--- src/rtl/seg7_scan_decoder.sv ---
// rtl/seg7_scan_decoder.sv - multiplexed active-low 7-segment bus monitor and hex decoder
//
// Purpose: watches a scanned 7-segment display bus and rebuilds the hex
// nibble shown on each digit. Inputs must hold for STABLE_CYCLES samples
// before they are captured, so ghosting at scan transitions is ignored.
//
// Ports:
//   clk          rising-edge clock
//   rst          synchronous reset, active-high
//   seg_n[6:0]   segment lines, active-low, bit6=a .. bit0=g
//   an_n[D-1:0]  anode enables, active-low, bit i selects digit i
//   dout         decoded nibbles, dout[4i+3:4i] = digit i
//   digit_valid  bit i set while digit i holds a legal decoded value
//   upd          one-cycle pulse on a legal capture
//   upd_idx      digit index of the capture, meaningful while upd=1
//   err          one-cycle pulse on an illegal pattern or anode vector

module seg7_scan_decoder #(
   parameter int DIGITS        = 4,
   parameter int STABLE_CYCLES = 16,
   parameter int IDXW          = $clog2(DIGITS)
) (
   input  logic                  clk,
   input  logic                  rst,
   input  logic [6:0]            seg_n,
   input  logic [DIGITS-1:0]     an_n,
   output logic [4*DIGITS-1:0]   dout,
   output logic [DIGITS-1:0]     digit_valid,
   output logic                  upd,
   output logic [IDXW-1:0]       upd_idx,
   output logic                  err
);

   localparam int              CNTW     = $clog2(STABLE_CYCLES + 1);
   localparam logic [CNTW-1:0] STABLE_C = CNTW'(STABLE_CYCLES);

   logic [DIGITS-1:0]   r_an;
   logic [6:0]          r_seg;
   logic [CNTW-1:0]     r_cnt;
   logic                r_cap;
   logic [4*DIGITS-1:0] r_dout;
   logic [DIGITS-1:0]   r_valid;
   logic                r_upd;
   logic [IDXW-1:0]     r_idx;
   logic                r_err;

   logic                w_change;
   logic                w_fire;
   logic [DIGITS-1:0]   w_sel;
   logic                w_off;
   logic                w_multi;
   logic                w_hit;
   logic                w_blank;
   logic [3:0]          w_val;
   logic [IDXW-1:0]     w_idx;

   assign w_change = ({an_n, seg_n} != {r_an, r_seg});
   // Fires exactly once per dwell: r_cap is only cleared by a new value.
   assign w_fire   = (r_cnt == STABLE_C) && !r_cap;
   assign w_sel    = ~r_an;
   assign w_off    = (w_sel == '0);
   // Clearing the lowest set bit leaves something only if two or more are set.
   assign w_multi  = ((w_sel & (w_sel - DIGITS'(1))) != '0);
   assign w_blank  = (r_seg == 7'b1111111);

   always_comb begin
      w_hit = 1'b1;
      w_val = 4'h0;
      case (r_seg)
         7'b0000001: w_val = 4'h0;
         7'b1001111: w_val = 4'h1;
         7'b0010010: w_val = 4'h2;
         7'b0000110: w_val = 4'h3;
         7'b1001100: w_val = 4'h4;
         7'b0100100: w_val = 4'h5;
         7'b0100000: w_val = 4'h6;
         7'b0001111: w_val = 4'h7;
         7'b0000000: w_val = 4'h8;
         7'b0000100: w_val = 4'h9;
         7'b0001000: w_val = 4'hA;
         7'b1100000: w_val = 4'hB;
         7'b0110001: w_val = 4'hC;
         7'b1000010: w_val = 4'hD;
         7'b0110000: w_val = 4'hE;
         7'b0111000: w_val = 4'hF;
         default:    w_hit = 1'b0;
      endcase
   end

   // Only consulted when exactly one anode is active.
   always_comb begin
      w_idx = '0;
      for (int i = 0; i < DIGITS; i++) begin
         if (w_sel[i]) begin
            w_idx = IDXW'(i);
         end
      end
   end

   always_ff @(posedge clk) begin
      if (rst) begin
         r_an    <= '1;
         r_seg   <= '1;
         r_cnt   <= '0;
         r_cap   <= 1'b0;
         r_dout  <= '0;
         r_valid <= '0;
         r_upd   <= 1'b0;
         r_idx   <= '0;
         r_err   <= 1'b0;
      end else begin
         r_upd <= 1'b0;
         r_err <= 1'b0;

         if (w_change) begin
            r_an  <= an_n;
            r_seg <= seg_n;
            r_cnt <= CNTW'(1);
            r_cap <= 1'b0;
         end else begin
            if (r_cnt != STABLE_C) begin
               r_cnt <= r_cnt + CNTW'(1);
            end
            if (w_fire) begin
               r_cap <= 1'b1;
            end
         end

         // Capture works from the registered sample, so a change arriving on
         // the capture edge itself does not cancel a completed dwell.
         if (w_fire && !w_off) begin
            if (w_multi) begin
               r_err <= 1'b1;
            end else if (w_hit) begin
               for (int i = 0; i < DIGITS; i++) begin
                  if (w_sel[i]) begin
                     r_dout[4*i +: 4] <= w_val;
                     r_valid[i]       <= 1'b1;
                  end
               end
               r_upd <= 1'b1;
               r_idx <= w_idx;
            end else begin
               for (int i = 0; i < DIGITS; i++) begin
                  if (w_sel[i]) begin
                     r_valid[i] <= 1'b0;
                  end
               end
               if (!w_blank) begin
                  r_err <= 1'b1;
               end
            end
         end
      end
   end

   assign dout        = r_dout;
   assign digit_valid = r_valid;
   assign upd         = r_upd;
   assign upd_idx     = r_idx;
   assign err         = r_err;

endmodule

--- config.mk ---
export PLATFORM = ihp-sg13g2
export DESIGN_NAME = seg7_scan_decoder
export DESIGN_NICKNAME = d
export VERILOG_FILES = /design/src/rtl/seg7_scan_decoder.sv
export SDC_FILE = /design/constraint.sdc
export NUM_CORES = 1
export LEC_CHECK = 0
export BUFFER_PORTS_ARGS = -buffer_cell sg13g2_buf_2
export CORE_MARGIN = 20
export CORE_UTILIZATION = 30
export CTS_BUF_LIST = sg13g2_buf_8
export CTS_CLUSTER_DIAMETER = 150
export CTS_CLUSTER_SIZE = 4
export DETAILED_ROUTE_END_ITERATION = 10
export PLACE_DENSITY = 0.5
export SLEW_MARGIN = 20
export SYNTH_ARGS = -nofsm -noshare
export SYNTH_HDL_FRONTEND = slang
export SYNTH_SLANG_ARGS = --single-unit
--- constraint.sdc ---
create_clock -name clk -period 2.7 [get_ports clk]
set_clock_uncertainty 0.05 [all_clocks]
set_input_delay 0.54 -clock clk [delete_from_list [all_inputs] [get_ports clk]]
set_output_delay 0.54 -clock clk [all_outputs]
set_load 0.02 [all_outputs]
# Word-level counts from Yosys, hierarchy flattened
# Cells that the tools add are included.
[classes] add_sub_neg=2 eq_ne=19 muxes=20 n_bitwise=4 reduce_logical=21
[op_table] op="4-bit case mux with 15 select lines" count=1
[op_table] op="7-bit by 6-bit == test with 1-bit output, second input constant" count=5
[op_table] op="7-bit == test, second input constant" count=5
[op_table] op="1-bit 2-to-1 mux" count=16
[op_table] op="4-bit AND reduction" count=4
[op_table] op="16-bit OR reduction" count=1
[op_table] op="3-bit AND reduction" count=5
[op_table] op="7-bit by 3-bit == test with 1-bit output, second input constant" count=2
[op_table] op="7-bit by 4-bit == test with 1-bit output, second input constant" count=2
[op_table] op="11-bit inequality test" count=1
[op_table] op="7-bit by 1-bit == test with 1-bit output, second input constant" count=1
[op_table] op="7-bit by 5-bit == test with 1-bit output, second input constant" count=1
[op_table] op="7-bit zero test" count=1
[op_table] op="5-bit by 1-bit adder with 5-bit output, second input constant" count=1
[op_table] op="5-bit == test, second input constant" count=1
[op_table] op="5-bit inequality test, second input constant" count=1
[op_table] op="4-bit AND" count=1
[op_table] op="4-bit zero test" count=1
[op_table] op="2-bit 2-to-1 mux" count=2
[op_table] op="4-bit 2-to-1 mux" count=1
[op_table] op="4-bit inverter" count=1
[op_table] op="4-bit nonzero test" count=1
[op_table] op="2-bit OR reduction" count=2
[op_table] op="4-bit by 1-bit subtractor with 4-bit output, second input constant" count=1
[op_table] op="5 further kinds" count=8
[word_totals] register_bits=41 inputBits=13 output_inout_bits=24 elab_cells=82

# Depth between registers and ports, before layout
# Gate-level depths: netlist of run 1.
[logic_depth] word_depth=6 mapped_depth=7 mapped_depth_nobuf=6

# Least setup slack after synthesis of run 1
# Ideal clock, no wire load.
[synth_timing] path_type="register -> register" from="register r_seg[6]" to="register r_dout[12] (netlist: dout[12])" setup_time_ns=0.122 arrival_ns=1.128 t_required_ns=2.528 slack_ns=1.400 path_stages_with_launch=7 n_path_buf=1 synth_period_minus_slack_ns=1.300 path_cell_list="dfrbpq_1 buf_8 mux2_1 a21o_1 nor3_2 a21o_2 mux2_1"
[synth_between] elab_chain_len=4 elab_cells_between_ends=20 classes_between="eq/ne: 15; mux: 2; reduce/logical: 3"
[synth_rtl] element="start: declaration" line="38" text="logic [6:0] r_seg;"
[synth_rtl] element="start signal: assignment" line="117" text="r_seg <= seg_n;"
[synth_rtl] element="7-bit by 6-bit == test with 1-bit output, or another cell as far along" line="69" text="case (r_seg)"
[synth_rtl] element="16-bit OR reduction (no line)"
[synth_rtl] element="1-bit 2-to-1 mux" line="69"
[synth_rtl] element="4-bit AND reduction (no line)"
[synth_rtl] element="end signal: indexed assignment" line="137" text="r_dout[4*i +: 4] <= w_val;"
[synth_rtl] element="end: declaration" line="41" text="logic [4*DIGITS-1:0] r_dout;"
# Parallel ways exist; a longest one is shown, timed or not.
# A chain may end at the register's enable or synchronous reset.

# Final worst setup path of run 1
[layout_timing] from="register r_seg[1]" to="register r_dout[12] (netlist: dout[12])"
# The elaborated chain is that of the path after synthesis.

==> results of run 1 <==
==> through the flow <==
| step | util, % | total power [uW] | instances | hold slack (ps) | cell area [um^2] |
|---|---|---|---|---|---|
| after floorplan | - | 897.4 | 301 | 226.6 | 4648 |
| after global placement | 34.45 | 909.6 | 340 | 236.4 | 4844 |
| after detailed placement | 34.45 | 909.6 | 340 | 235.6 | 4844 |
| after CTS | 36.23 | 1344 | 356 | 243.8 | 5095 |
| after global routing | 36.23 | 1381 | 356 | 265.1 | 5095 |
| final | 36.23 | 1328 | 356 | 243.6 | 5095 |
==> worst paths after layout <==
| kind | to | slack [ps] | cells after the start |
|---|---|---|---|
| worst min-delay path | dout[11]$_SDFFE_PP0P_ | 240 | 2 |
| worst min register to register | dout[11]$_SDFFE_PP0P_ | 240 | 2 |
| worst max-delay path | dout[12]$_SDFFE_PP0P_ | 1040 | 8 |
| worst max register to register | dout[12]$_SDFFE_PP0P_ | 1040 | 8 |
==> cells in the mapped netlist (5+ instances only) <==
cell type / count / area (um^2)
sg13g2_nand3_1: 12 / 108.9
sg13g2_o21ai_1: 14 / 127.0
sg13g2_nand2_1: 16 / 116.1
sg13g2_nor2b_1: 15 / 136.1
sg13g2_nor2_1: 18 / 130.6
sg13g2_and2_1: 7 / 63.50
sg13g2_dfrbpq_1: 41 / 2009
sg13g2_inv_1: 7 / 38.10
sg13g2_a221oi_1: 5 / 72.58
sg13g2_buf_8: 6 / 141.5
sg13g2_mux2_1: 9 / 163.3
sg13g2_nor3_1: 10 / 90.72
sg13g2_or2_1: 14 / 127.0
sg13g2_nand4_1: 8 / 87.09
sg13g2_xnor2_1: 12 / 174.2
sg13g2_nand2b_1: 12 / 108.9
sg13g2_a21oi_1: 17 / 154.2
==> critical path: stages, from the launching register on <==
cell,delay [ps]
sg13g2_dfrbpq_1,230
sg13g2_buf_1,160
sg13g2_buf_1,160
sg13g2_nor2_1,70
sg13g2_mux2_1,130
sg13g2_a21o_1,140
sg13g2_nor3_2,230
sg13g2_a21o_2,200
sg13g2_mux2_1,160
==> metal layers <==
| metal | vias to the layer above | wire length (um) | global-route usage [%] |
|---|---|---|---|
| Metal1 | 1083 | - | - |
| Metal2 | 857 | 4041 | 10.41 |
| Metal3 | 32 | 3898 | 7.801 |
| Metal4 | 0 | 126 | 0 |
| Metal5 | - | 0 | 0 |
==> kinds of logic (layout without fill, tap and decap cells) <==
family	count (synthesis)	in the layout
AO/OA/AOI/OAI	47	47
multiplexers	9	9
other	1	41
flip-flops	41	41
XOR/XNOR	16	16
buffers and inverters	21	76
AND/OR/NAND/NOR	126	126
==> flip-flops by register name (all words and copies together), names as in the netlist <==
signal       flops
upd              1
dout            16
r_an             4
r_cap            1
err              1
r_cnt            5
r_seg            7
digit_valid      4
upd_idx          2
==> layout make-up <==
| cell class | count | area [um^2] |
|---|---|---|
| multi-input cells | 198 | 2050 |
| fillers | 941 | 8967 |
| inverters | 7 | 38.10 |
| tie cells | 41 | 297.6 |
| flip-flops and latches | 41 | 2009 |
| repair buffers | 53 | 450.0 |
| clock inverters | 7 | 38.10 |
| clock buffers | 9 | 212.3 |
==> report_power, final <==
group	switching, uW	internal, uW	total (uW)
combinational	43.6	30.0	73.7
clock	172	253	425
sequential	8.62	820	829
==> metrics, run 1 <==
Core Area=14060 um^2; initial core utilization=30.99%; cell count after synthesis=261; average wire length per cell after detail routing=22.66 um; setup repair after global routing missed its margin=no; number of warnings printed during yosys synthesis=1; clk root buf=sg13g2_buf_8; number of sinks handled by clock tree synthesis=41; Cell Pwr Density=260.6 nW/um^2; worst setup path start=r_seg[1]$_SDFFE_PP1P_; maximum VDD drop=2.870 mV; status=completed; Worst Min Path Start=dout[11]$_SDFFE_PP0P_; number of buffers on the longest clock path=2; Buffers on Ports=36; Post-Syn Area per Cell=16.70 um^2; first drt pass iteration count=4; via count of the routed design=1972; portion of netlist area occupied by mux cells=3.747%; Die Footprint=25770 um^2; antenna violation net count after detailed routing=0; hold crit path type=flop to flop; pin count of the biggest net entering global routing=9; detailed-route DRC error count=0; most frequently used flop master after synthesis=sg13g2_dfrbpq_1; overall die height=160.5 um; basic-gate share of the synthesized area counting and, or, nand and nor cells=26.52%; FF+latch count, synth=41; source-to-sink clock delay at the later pin of the worst-skew pair=170 ps; number of global-route vias before repair=2113; Fin. Hold Viols=0; f_max=0.6020 GHz; launch instance of the worst register-to-register path=r_seg[1]$_SDFFE_PP1P_; most frequent cells in the layout=sg13g2_dfrbpq_1 (41), sg13g2_tiehi (41), sg13g2_buf_2 (36); Static Leakage=0.5754 uW; clock-pin slew on the worst setup and hold paths=30 ps; worst-margin pin slew=322.9 ps; parity-gate share of the synthesized area counting xor and xnor cells=5.329%; number of top-level pins=37; Area growth syn-to-layout=16.90%; cell area after synthesis=4358 um^2; global placer's final weighted congestion=0.4942; Total Nets Final=364; Die Span X=160.5 um; DRT Wirelength=8.066 mm; fraction of final layout cells with drive strength greater than 1=15.17%; type of element launching the critical path=flop; type of destination of the critical path=flop; total clock buffers created by CTS=9; portion of the post-synthesis area used by sequential elements=46.09%; number of max-cap violations=0; hold-fix buffer count after cts=0; relative max-transition margin=87.12%; total congestion overflow=0; worst-path maximum fanout=7; Crit path required time=2700 ps; Detail Placement HPWL=6.322 mm; setup TNS after final layout=0 ps; dominant combinational cell family by area after synthesis=simple AND/OR/NAND/NOR gates; total track usage=4.483%; post-CTS setup-driven buffer insertion count=0; final worst-path setup slack=1039 ps; CP Data Arrival Time=1670 ps; post-route clock period utilization=61.52%; CP Class=flop to flop; final critical delay including setup and external delays=1661 ps; pre-CTS setup slack=1065 ps; count of cell types in the netlist=35; DRT iter0 DRCs=111; CTS HTree Levels=3; max-fanout violation count=0; number of antenna violations at the first check in global routing=0; TritonCTS clock tree=done; via count normalized by instance count=5.539; number of setup violations in the final report=0; tap cell count=0; synthesized-area fraction occupied by ao, oa, aoi and oai cells=11.45%; number of rows in the core area=31; Max Slew Vio Count=0; post-cts repair resize count=0; Antenna Cells=0; first-pass GRT wire length=13.02 mm
Power figures use the tool's default switching activity.
==> run 2: changes to the inputs <==
PLACE_DENSITY = 0.52   (was 0.5)
clock period = 1.46 ns   (was 2.7 ns; I/O delays follow)
==> run 2 against run 1 <==
Critical path type unchanged. Routed wire length rose by 4.7%. Die area did not move. Clock-buffer cell count did not move. Via count rose by 6.5%. Largest cell class unchanged. First-iteration DRC count rose by 52%. Highest routed layer unchanged. Flip-flop and latch count did not move. Sequential power rose by 86%. Hold slack got worse by 15 ps. Non-clock buffer count rose by 29. Critical path depth did not move.
==> metrics, run 2 (synthesis gave the netlist of run 1 again) <==
relative max-transition margin=91.37% (+4.3 points); cell type group with the largest total delay on the critical path=simple AND/OR/NAND/NOR gates; number of global-route vias before repair=2178 (+3.1%); number of sinks handled by clock tree synthesis=41 (unchanged); cells along the critical path=buf_2, and4_1, o21ai_1, nand3_1, a22oi_1, buf_1, nand4_1, nand2b_1; overall die height=160.5 um (unchanged); Total Nets Final=393 (+8.0%); number of rows in the core area=31 (unchanged); detailed-route DRC error count=0 (unchanged); number of setup violations in the final report=0 (unchanged); power spent charging and discharging nets=424.3 uW (+89%); type of element launching the critical path=flop; source-to-sink clock delay at the later pin of the worst-skew pair=170 ps (about the same); Buffers on Ports=36 (unchanged); hold crit path type=input pin to flop; switching share of total power=17.13% (+0.25 points); worst-path maximum fanout=8 (+1); via count of the routed design=2101 (+6.5%); DRT iter0 DRCs=169 (+52%); Crit path required time=1460 ps (-1240 ps); Die Footprint=25770 um^2 (unchanged); CP Data Arrival Time=1380 ps (-290 ps); number of antenna violations at the first check in global routing=0 (unchanged); total congestion overflow=0 (unchanged); Area growth syn-to-layout=23.69%; DRT Wirelength=8.443 mm (+4.7%); Final Non-Filler Cells=385 (+8.1%); number of fillers in the final layout=933 (-0.85%); status=completed; average wire length per cell after detail routing=21.93 um (-3.2%); first drt pass iteration count=4 (unchanged); Hold Slack=229.1 ps (-14.53 ps); type of destination of the critical path=flop; longest individual stage delay on the worst path=230 ps (about the same); tap cell count=0 (unchanged); f_max=0.7284 GHz (+21%); Core Area=14060 um^2 (unchanged); sum of buffers and inverters on the critical path=2 (unchanged); total track usage=4.636% (+0.15 points); total clock buffers created by CTS=9 (unchanged); final critical delay including setup and external delays=1373 ps (-288.3 ps); clock share of power=31.9% (about the same); antenna violation net count after detailed routing=0 (unchanged); Antenna Cells=0 (unchanged); number of top-level pins=37 (unchanged); Max Slew Vio Count=0 (unchanged); Combinational Power Share=5.9% (+0.3 points); maximum VDD drop=8.138 mV (+180%); worst-margin pin slew=216.3 ps (-106.6 ps); first-pass GRT wire length=13.44 mm (+3.2%); clk root buf=sg13g2_buf_8; pin count of the biggest net entering global routing=9 (unchanged); global placer's final weighted congestion=0.4872 (-1.4%); Die Span X=160.5 um (unchanged); max-fanout violation count=0 (unchanged); clock-pin slew on the worst setup and hold paths=30 ps (about the same); Static Leakage=0.5595 uW (-2.8%); placed cell count=359 (+5.6%); initial core utilization=30.99% (unchanged); TritonCTS clock tree=done; via count normalized by instance count=5.457 (-1.5%); critical-path cell with the highest stage delay=sg13g2_dfrbpq_2; post-route clock period utilization=94.03% (+33 points); fraction of final layout cells with drive strength greater than 1=18.44% (+3.3 points); CP Class=flop to flop; Cell Pwr Density=459.4 nW/um^2 (+76%); DP Area=4990 um^2 (+3.0%); Detail Placement HPWL=6.538 mm (+3.4%); number of max-cap violations=0 (unchanged); final instance area=5391 um^2 (+5.8%); number of buffers on the longest clock path=2 (unchanged); sequential share of power=62.2% (-0.2 points); core occupancy in the finished layout=38.34% (+2.1 points); max FFs per register=16 (unchanged); cell-internal power=2051 uW (+86%); Fin. Hold Viols=0 (unchanged); most frequent cells in the layout=sg13g2_tiehi (41), sg13g2_buf_2 (41), sg13g2_buf_1 (38); CTS HTree Levels=3 (unchanged)
==> run 2: path summary, 6_finish.rpt <==
check | end | slack (ps) | cells after the start | startpoint
worst min register to register | dout[11]$_SDFFE_PP0P_ | 240 | 2 | dout[11]$_SDFFE_PP0P_
worst min-delay path | r_cnt[0]$_SDFFE_PP0P_ | 230 | 2 | rst
worst max-delay path | upd_idx[1]$_SDFFE_PP0P_ | 90 | 8 | r_seg[6]$_SDFFE_PP1P_
worst max register to register | upd_idx[1]$_SDFFE_PP0P_ | 90 | 8 | r_seg[6]$_SDFFE_PP1P_
==> run 2: layout make-up <==
class                   count  area (um^2)  share of cell area, %
clock buffers               9        212.3                  3.938
flip-flops and latches     41         2018                  37.43
multi-input cells         198         2077                  38.54
inverters                   7        38.10                 0.7068
clock inverters             7        38.10                 0.7068
repair buffers             82        709.4                  13.16
tie cells                  41        297.6                  5.520
==> run 2: metrics by stage <==
step / TNS (ps) / power (uW) / worst slack, ps
floorplan: 0 / 1660 / 159.9
global placement: 0 / 1689 / 19.45
detailed placement: 0 / 1688 / 3.406
CTS: 0 / 2491 / 4.694
global route: -3.197 / 2564 / -3.197
finish: 0 / 2476 / 87.20
==> run 2: layer usage <==
metal | GRT usage (%) | routed length (um)
Metal5 | 0 | 0
Metal4 | 0 | 96
Metal3 | 7.720 | 3997
Metal2 | 11.22 | 4349
==> run 2: what timing repair did <==
item                       4_1_cts  5_1_grt
setup buffers                    0       10
gates resized for setup          1       10
hold buffers                     0        0
setup endpoints to repair        6       17
gates cloned                     0        0
pin swaps                        0        5
==> run 2: power by group through the flow <==
stage | combinational [uW] | sequential [uW] | clock, uW
global placement | 140 | 1550 | 0
floorplan | 118 | 1540 | 0
global route | 163 | 1540 | 860
finish | 146 | 1540 | 791
CTS | 140 | 1540 | 815
detailed placement | 140 | 1550 | 0
==> run 2: worst register-to-register path, stage delays in order, from the launching register on <==
cell	delay (ps)
sg13g2_dfrbpq_2	230
sg13g2_buf_2	110
sg13g2_and4_1	90
sg13g2_o21ai_1	90
sg13g2_nand3_1	140
sg13g2_a22oi_1	210
sg13g2_buf_1	130
sg13g2_nand4_1	120
sg13g2_nand2b_1	60
==> run 3: changes to the inputs <==
CORE_MARGIN = 18   (was 20)
SKIP_CTS_REPAIR_TIMING = 1   (was not set)
==> run 3 against run 2 <==
Final cell count shrank 2.3%. Die area down 4.9%. Sequential share of layout area rose by 0.87 points. Non-clock buffer count shrank 9. Global-route usage rose by 0.057 points. Routed wire length down 3.4%. Core utilization fell by 0.84 points. First-iteration DRC count shrank 47%. Setup slack lost 14 ps. Sequential power about the same. Combinational power fell by 5%. Fmax shrank 1.0%. Critical endpoint is now dout[9]$_SDFFE_PP0P_.
==> metrics, run 3 (synthesis gave the netlist of run 1 again) <==
first drt pass iteration count=4 (unchanged); launch instance of the worst register-to-register path=r_seg[1]$_SDFFE_PP1P_; Hold Slack=222.9 ps (-6.162 ps); Combinational Power Share=5.7% (-0.2 points); type of destination of the critical path=flop; Cell Pwr Density=465.5 nW/um^2 (+1.3%); Crit path required time=1460 ps (about the same); total congestion overflow=0 (unchanged); number of sinks handled by clock tree synthesis=41 (unchanged); stages on the worst setup path=8 (unchanged); via count normalized by instance count=5.423 (-0.63%); most repeated library cell on the critical path=sg13g2_buf_1; most frequent standard cell in the layout excluding fill and tap cells=sg13g2_buf_2; CTS HTree Levels=3 (unchanged); number of setup violations in the final report=0 (unchanged); number of antenna violations at the first check in global routing=0 (unchanged); power spent charging and discharging nets=405.7 uW (-4.4%); Die Footprint=24500 um^2 (-4.9%); first-pass GRT wire length=12.90 mm (-4.1%); number of rows in the core area=31 (unchanged); most frequent cells in the layout=sg13g2_buf_2 (44), sg13g2_tiehi (41), sg13g2_dfrbpq_1 (35); clock-pin slew on the worst setup and hold paths=30 ps (about the same); Total Nets Final=384 (-2.3%); Die Span X=156.5 um (-2.5%); DP Area=4921 um^2 (-1.4%); worst-margin pin slew=250.3 ps (+34.03 ps); antenna violation net count after detailed routing=0 (unchanged); final critical delay including setup and external delays=1387 ps (+14.01 ps); max FFs per register=16 (unchanged); sum of buffers and inverters on the critical path=2 (unchanged); average wire length per cell after detail routing=21.69 um (-1.1%); total clock buffers created by CTS=9 (unchanged); cell type group with the largest total delay on the critical path=simple AND/OR/NAND/NOR gates; total track usage=4.693% (+0.057 points); critical-path cell with the highest stage delay=sg13g2_dfrbpq_2; Max Slew Vio Count=0 (unchanged); TritonCTS clock tree=done; type of element launching the critical path=flop; CP Data Arrival Time=1390 ps (about the same); f_max=0.7211 GHz (-1.0%); Antenna Cells=0 (unchanged); status=completed; number of max-cap violations=0 (unchanged); pre-CTS setup slack=35.84 ps (+32.43 ps); DRT Wirelength=8.157 mm (-3.4%); Fin. Hold Viols=0 (unchanged); cell-internal power=2048 uW (-0.16%); detailed-route DRC error count=0 (unchanged); cells along the critical path=buf_1, and2_1, and4_1, or2_1, nor3_2, buf_1, a21oi_2, mux2_1; final worst-path setup slack=73.18 ps (-14.01 ps); initial core utilization=30.99% (unchanged); number of global-route vias before repair=2173 (-0.23%); setup TNS after final layout=0 ps (unchanged); cell depth of the worst flop-to-flop path=8 (unchanged); sequential share of power=62.8% (+0.6 points); tap cell count=0 (unchanged); fraction of final layout cells with drive strength greater than 1=18.62% (+0.18 points); worst setup path endpoint=dout[9]$_SDFFE_PP0P_; clock share of power=31.6% (-0.3 points); switching share of total power=16.53% (-0.61 points); number of top-level pins=37 (unchanged); longest individual stage delay on the worst path=230 ps (about the same); worst-case register-to-register setup slack=70 ps (about the same); number of buffers on the longest clock path=2 (unchanged); Buffers on Ports=36 (unchanged); worst setup path start=r_seg[1]$_SDFFE_PP1P_; max-fanout violation count=0 (unchanged); worst-path maximum fanout=8 (unchanged); Crit Reg-Reg Endpoint=dout[9]$_SDFFE_PP0P_; pin count of the biggest net entering global routing=9 (unchanged); overall die height=156.5 um (-2.5%); relative max-transition margin=90.02% (-1.4 points); Core Area=14060 um^2 (unchanged); maximum VDD drop=6.498 mV (-20%); source-to-sink clock delay at the later pin of the worst-skew pair=170 ps (about the same); final instance area=5273 um^2 (-2.2%); clk root buf=sg13g2_buf_8; global placer's final weighted congestion=0.4826 (-0.94%); number of fillers in the final layout=935 (+0.21%); DRT iter0 DRCs=89 (-47%); post-route clock period utilization=94.99% (+0.96 points); Area growth syn-to-layout=20.98%; Static Leakage=0.5667 uW (+1.3%); via count of the routed design=2039 (-3.0%); hold crit path type=input pin to flop; CP Class=flop to flop; Detail Placement HPWL=6.344 mm (-3.0%)
==> run 3: layer usage <==
layer | share of wire (%) | vias to the layer above | global-route usage [%] | wire length, um
Metal5 | 0 | - | 0 | 0
Metal4 | 0.91 | 0 | 0 | 74
Metal3 | 46 | 13 | 7.908 | 3787
Metal2 | 53 | 902 | 11.21 | 4295
Metal1 | - | 1124 | - | -
==> run 3: stage by stage <==
stage	cells	util, %	power (uW)
after global routing	376	37.50	2547
after floorplan	301	-	1660
after detailed placement	350	34.99	1685
after global placement	350	34.99	1687
after CTS	366	36.77	2471
final	376	37.50	2454
==> run 3: worst min path at each step <==
stage | start | end | slack [ps] | cells past startpoint
5_1_grt | rst | r_cnt[0]$_SDFFE_PP0P_ | 210 | 2
6_report | rst | r_cnt[0]$_SDFFE_PP0P_ | 220 | 2
4_1_cts | rst | r_cnt[0]$_SDFFE_PP0P_ | 210 | 2
3_5_place_dp | dout[11]$_SDFFE_PP0P_ | dout[11]$_SDFFE_PP0P_ | 240 | 2
3_3_place_gp | dout[3]$_SDFFE_PP0P_ | dout[3]$_SDFFE_PP0P_ | 240 | 2
2_1_floorplan | r_cap$_SDFFE_PP0P_ | r_cap$_SDFFE_PP0P_ | 230 | 2
==> run 3: area by class of cell <==
type | count | area, um^2 | share of cell area, %
clock buffers | 9 | 212.3 | 4.026
clock inverters | 7 | 38.10 | 0.7226
inverters | 7 | 38.10 | 0.7226
multi-input cells | 198 | 2058 | 39.02
flip-flops and latches | 41 | 2019 | 38.30
tie cells | 41 | 297.6 | 5.643
repair buffers | 73 | 609.6 | 11.56
==> run 3: power by group through the flow <==
stage | Combinational [uW] | Sequential [uW] | Clock, uW
6_report | 139 | 1540 | 775
3_3_place_gp | 137 | 1550 | 0
4_1_cts | 136 | 1540 | 799
5_1_grt | 156 | 1540 | 847
3_5_place_dp | 135 | 1550 | 0
2_1_floorplan | 118 | 1540 | 0
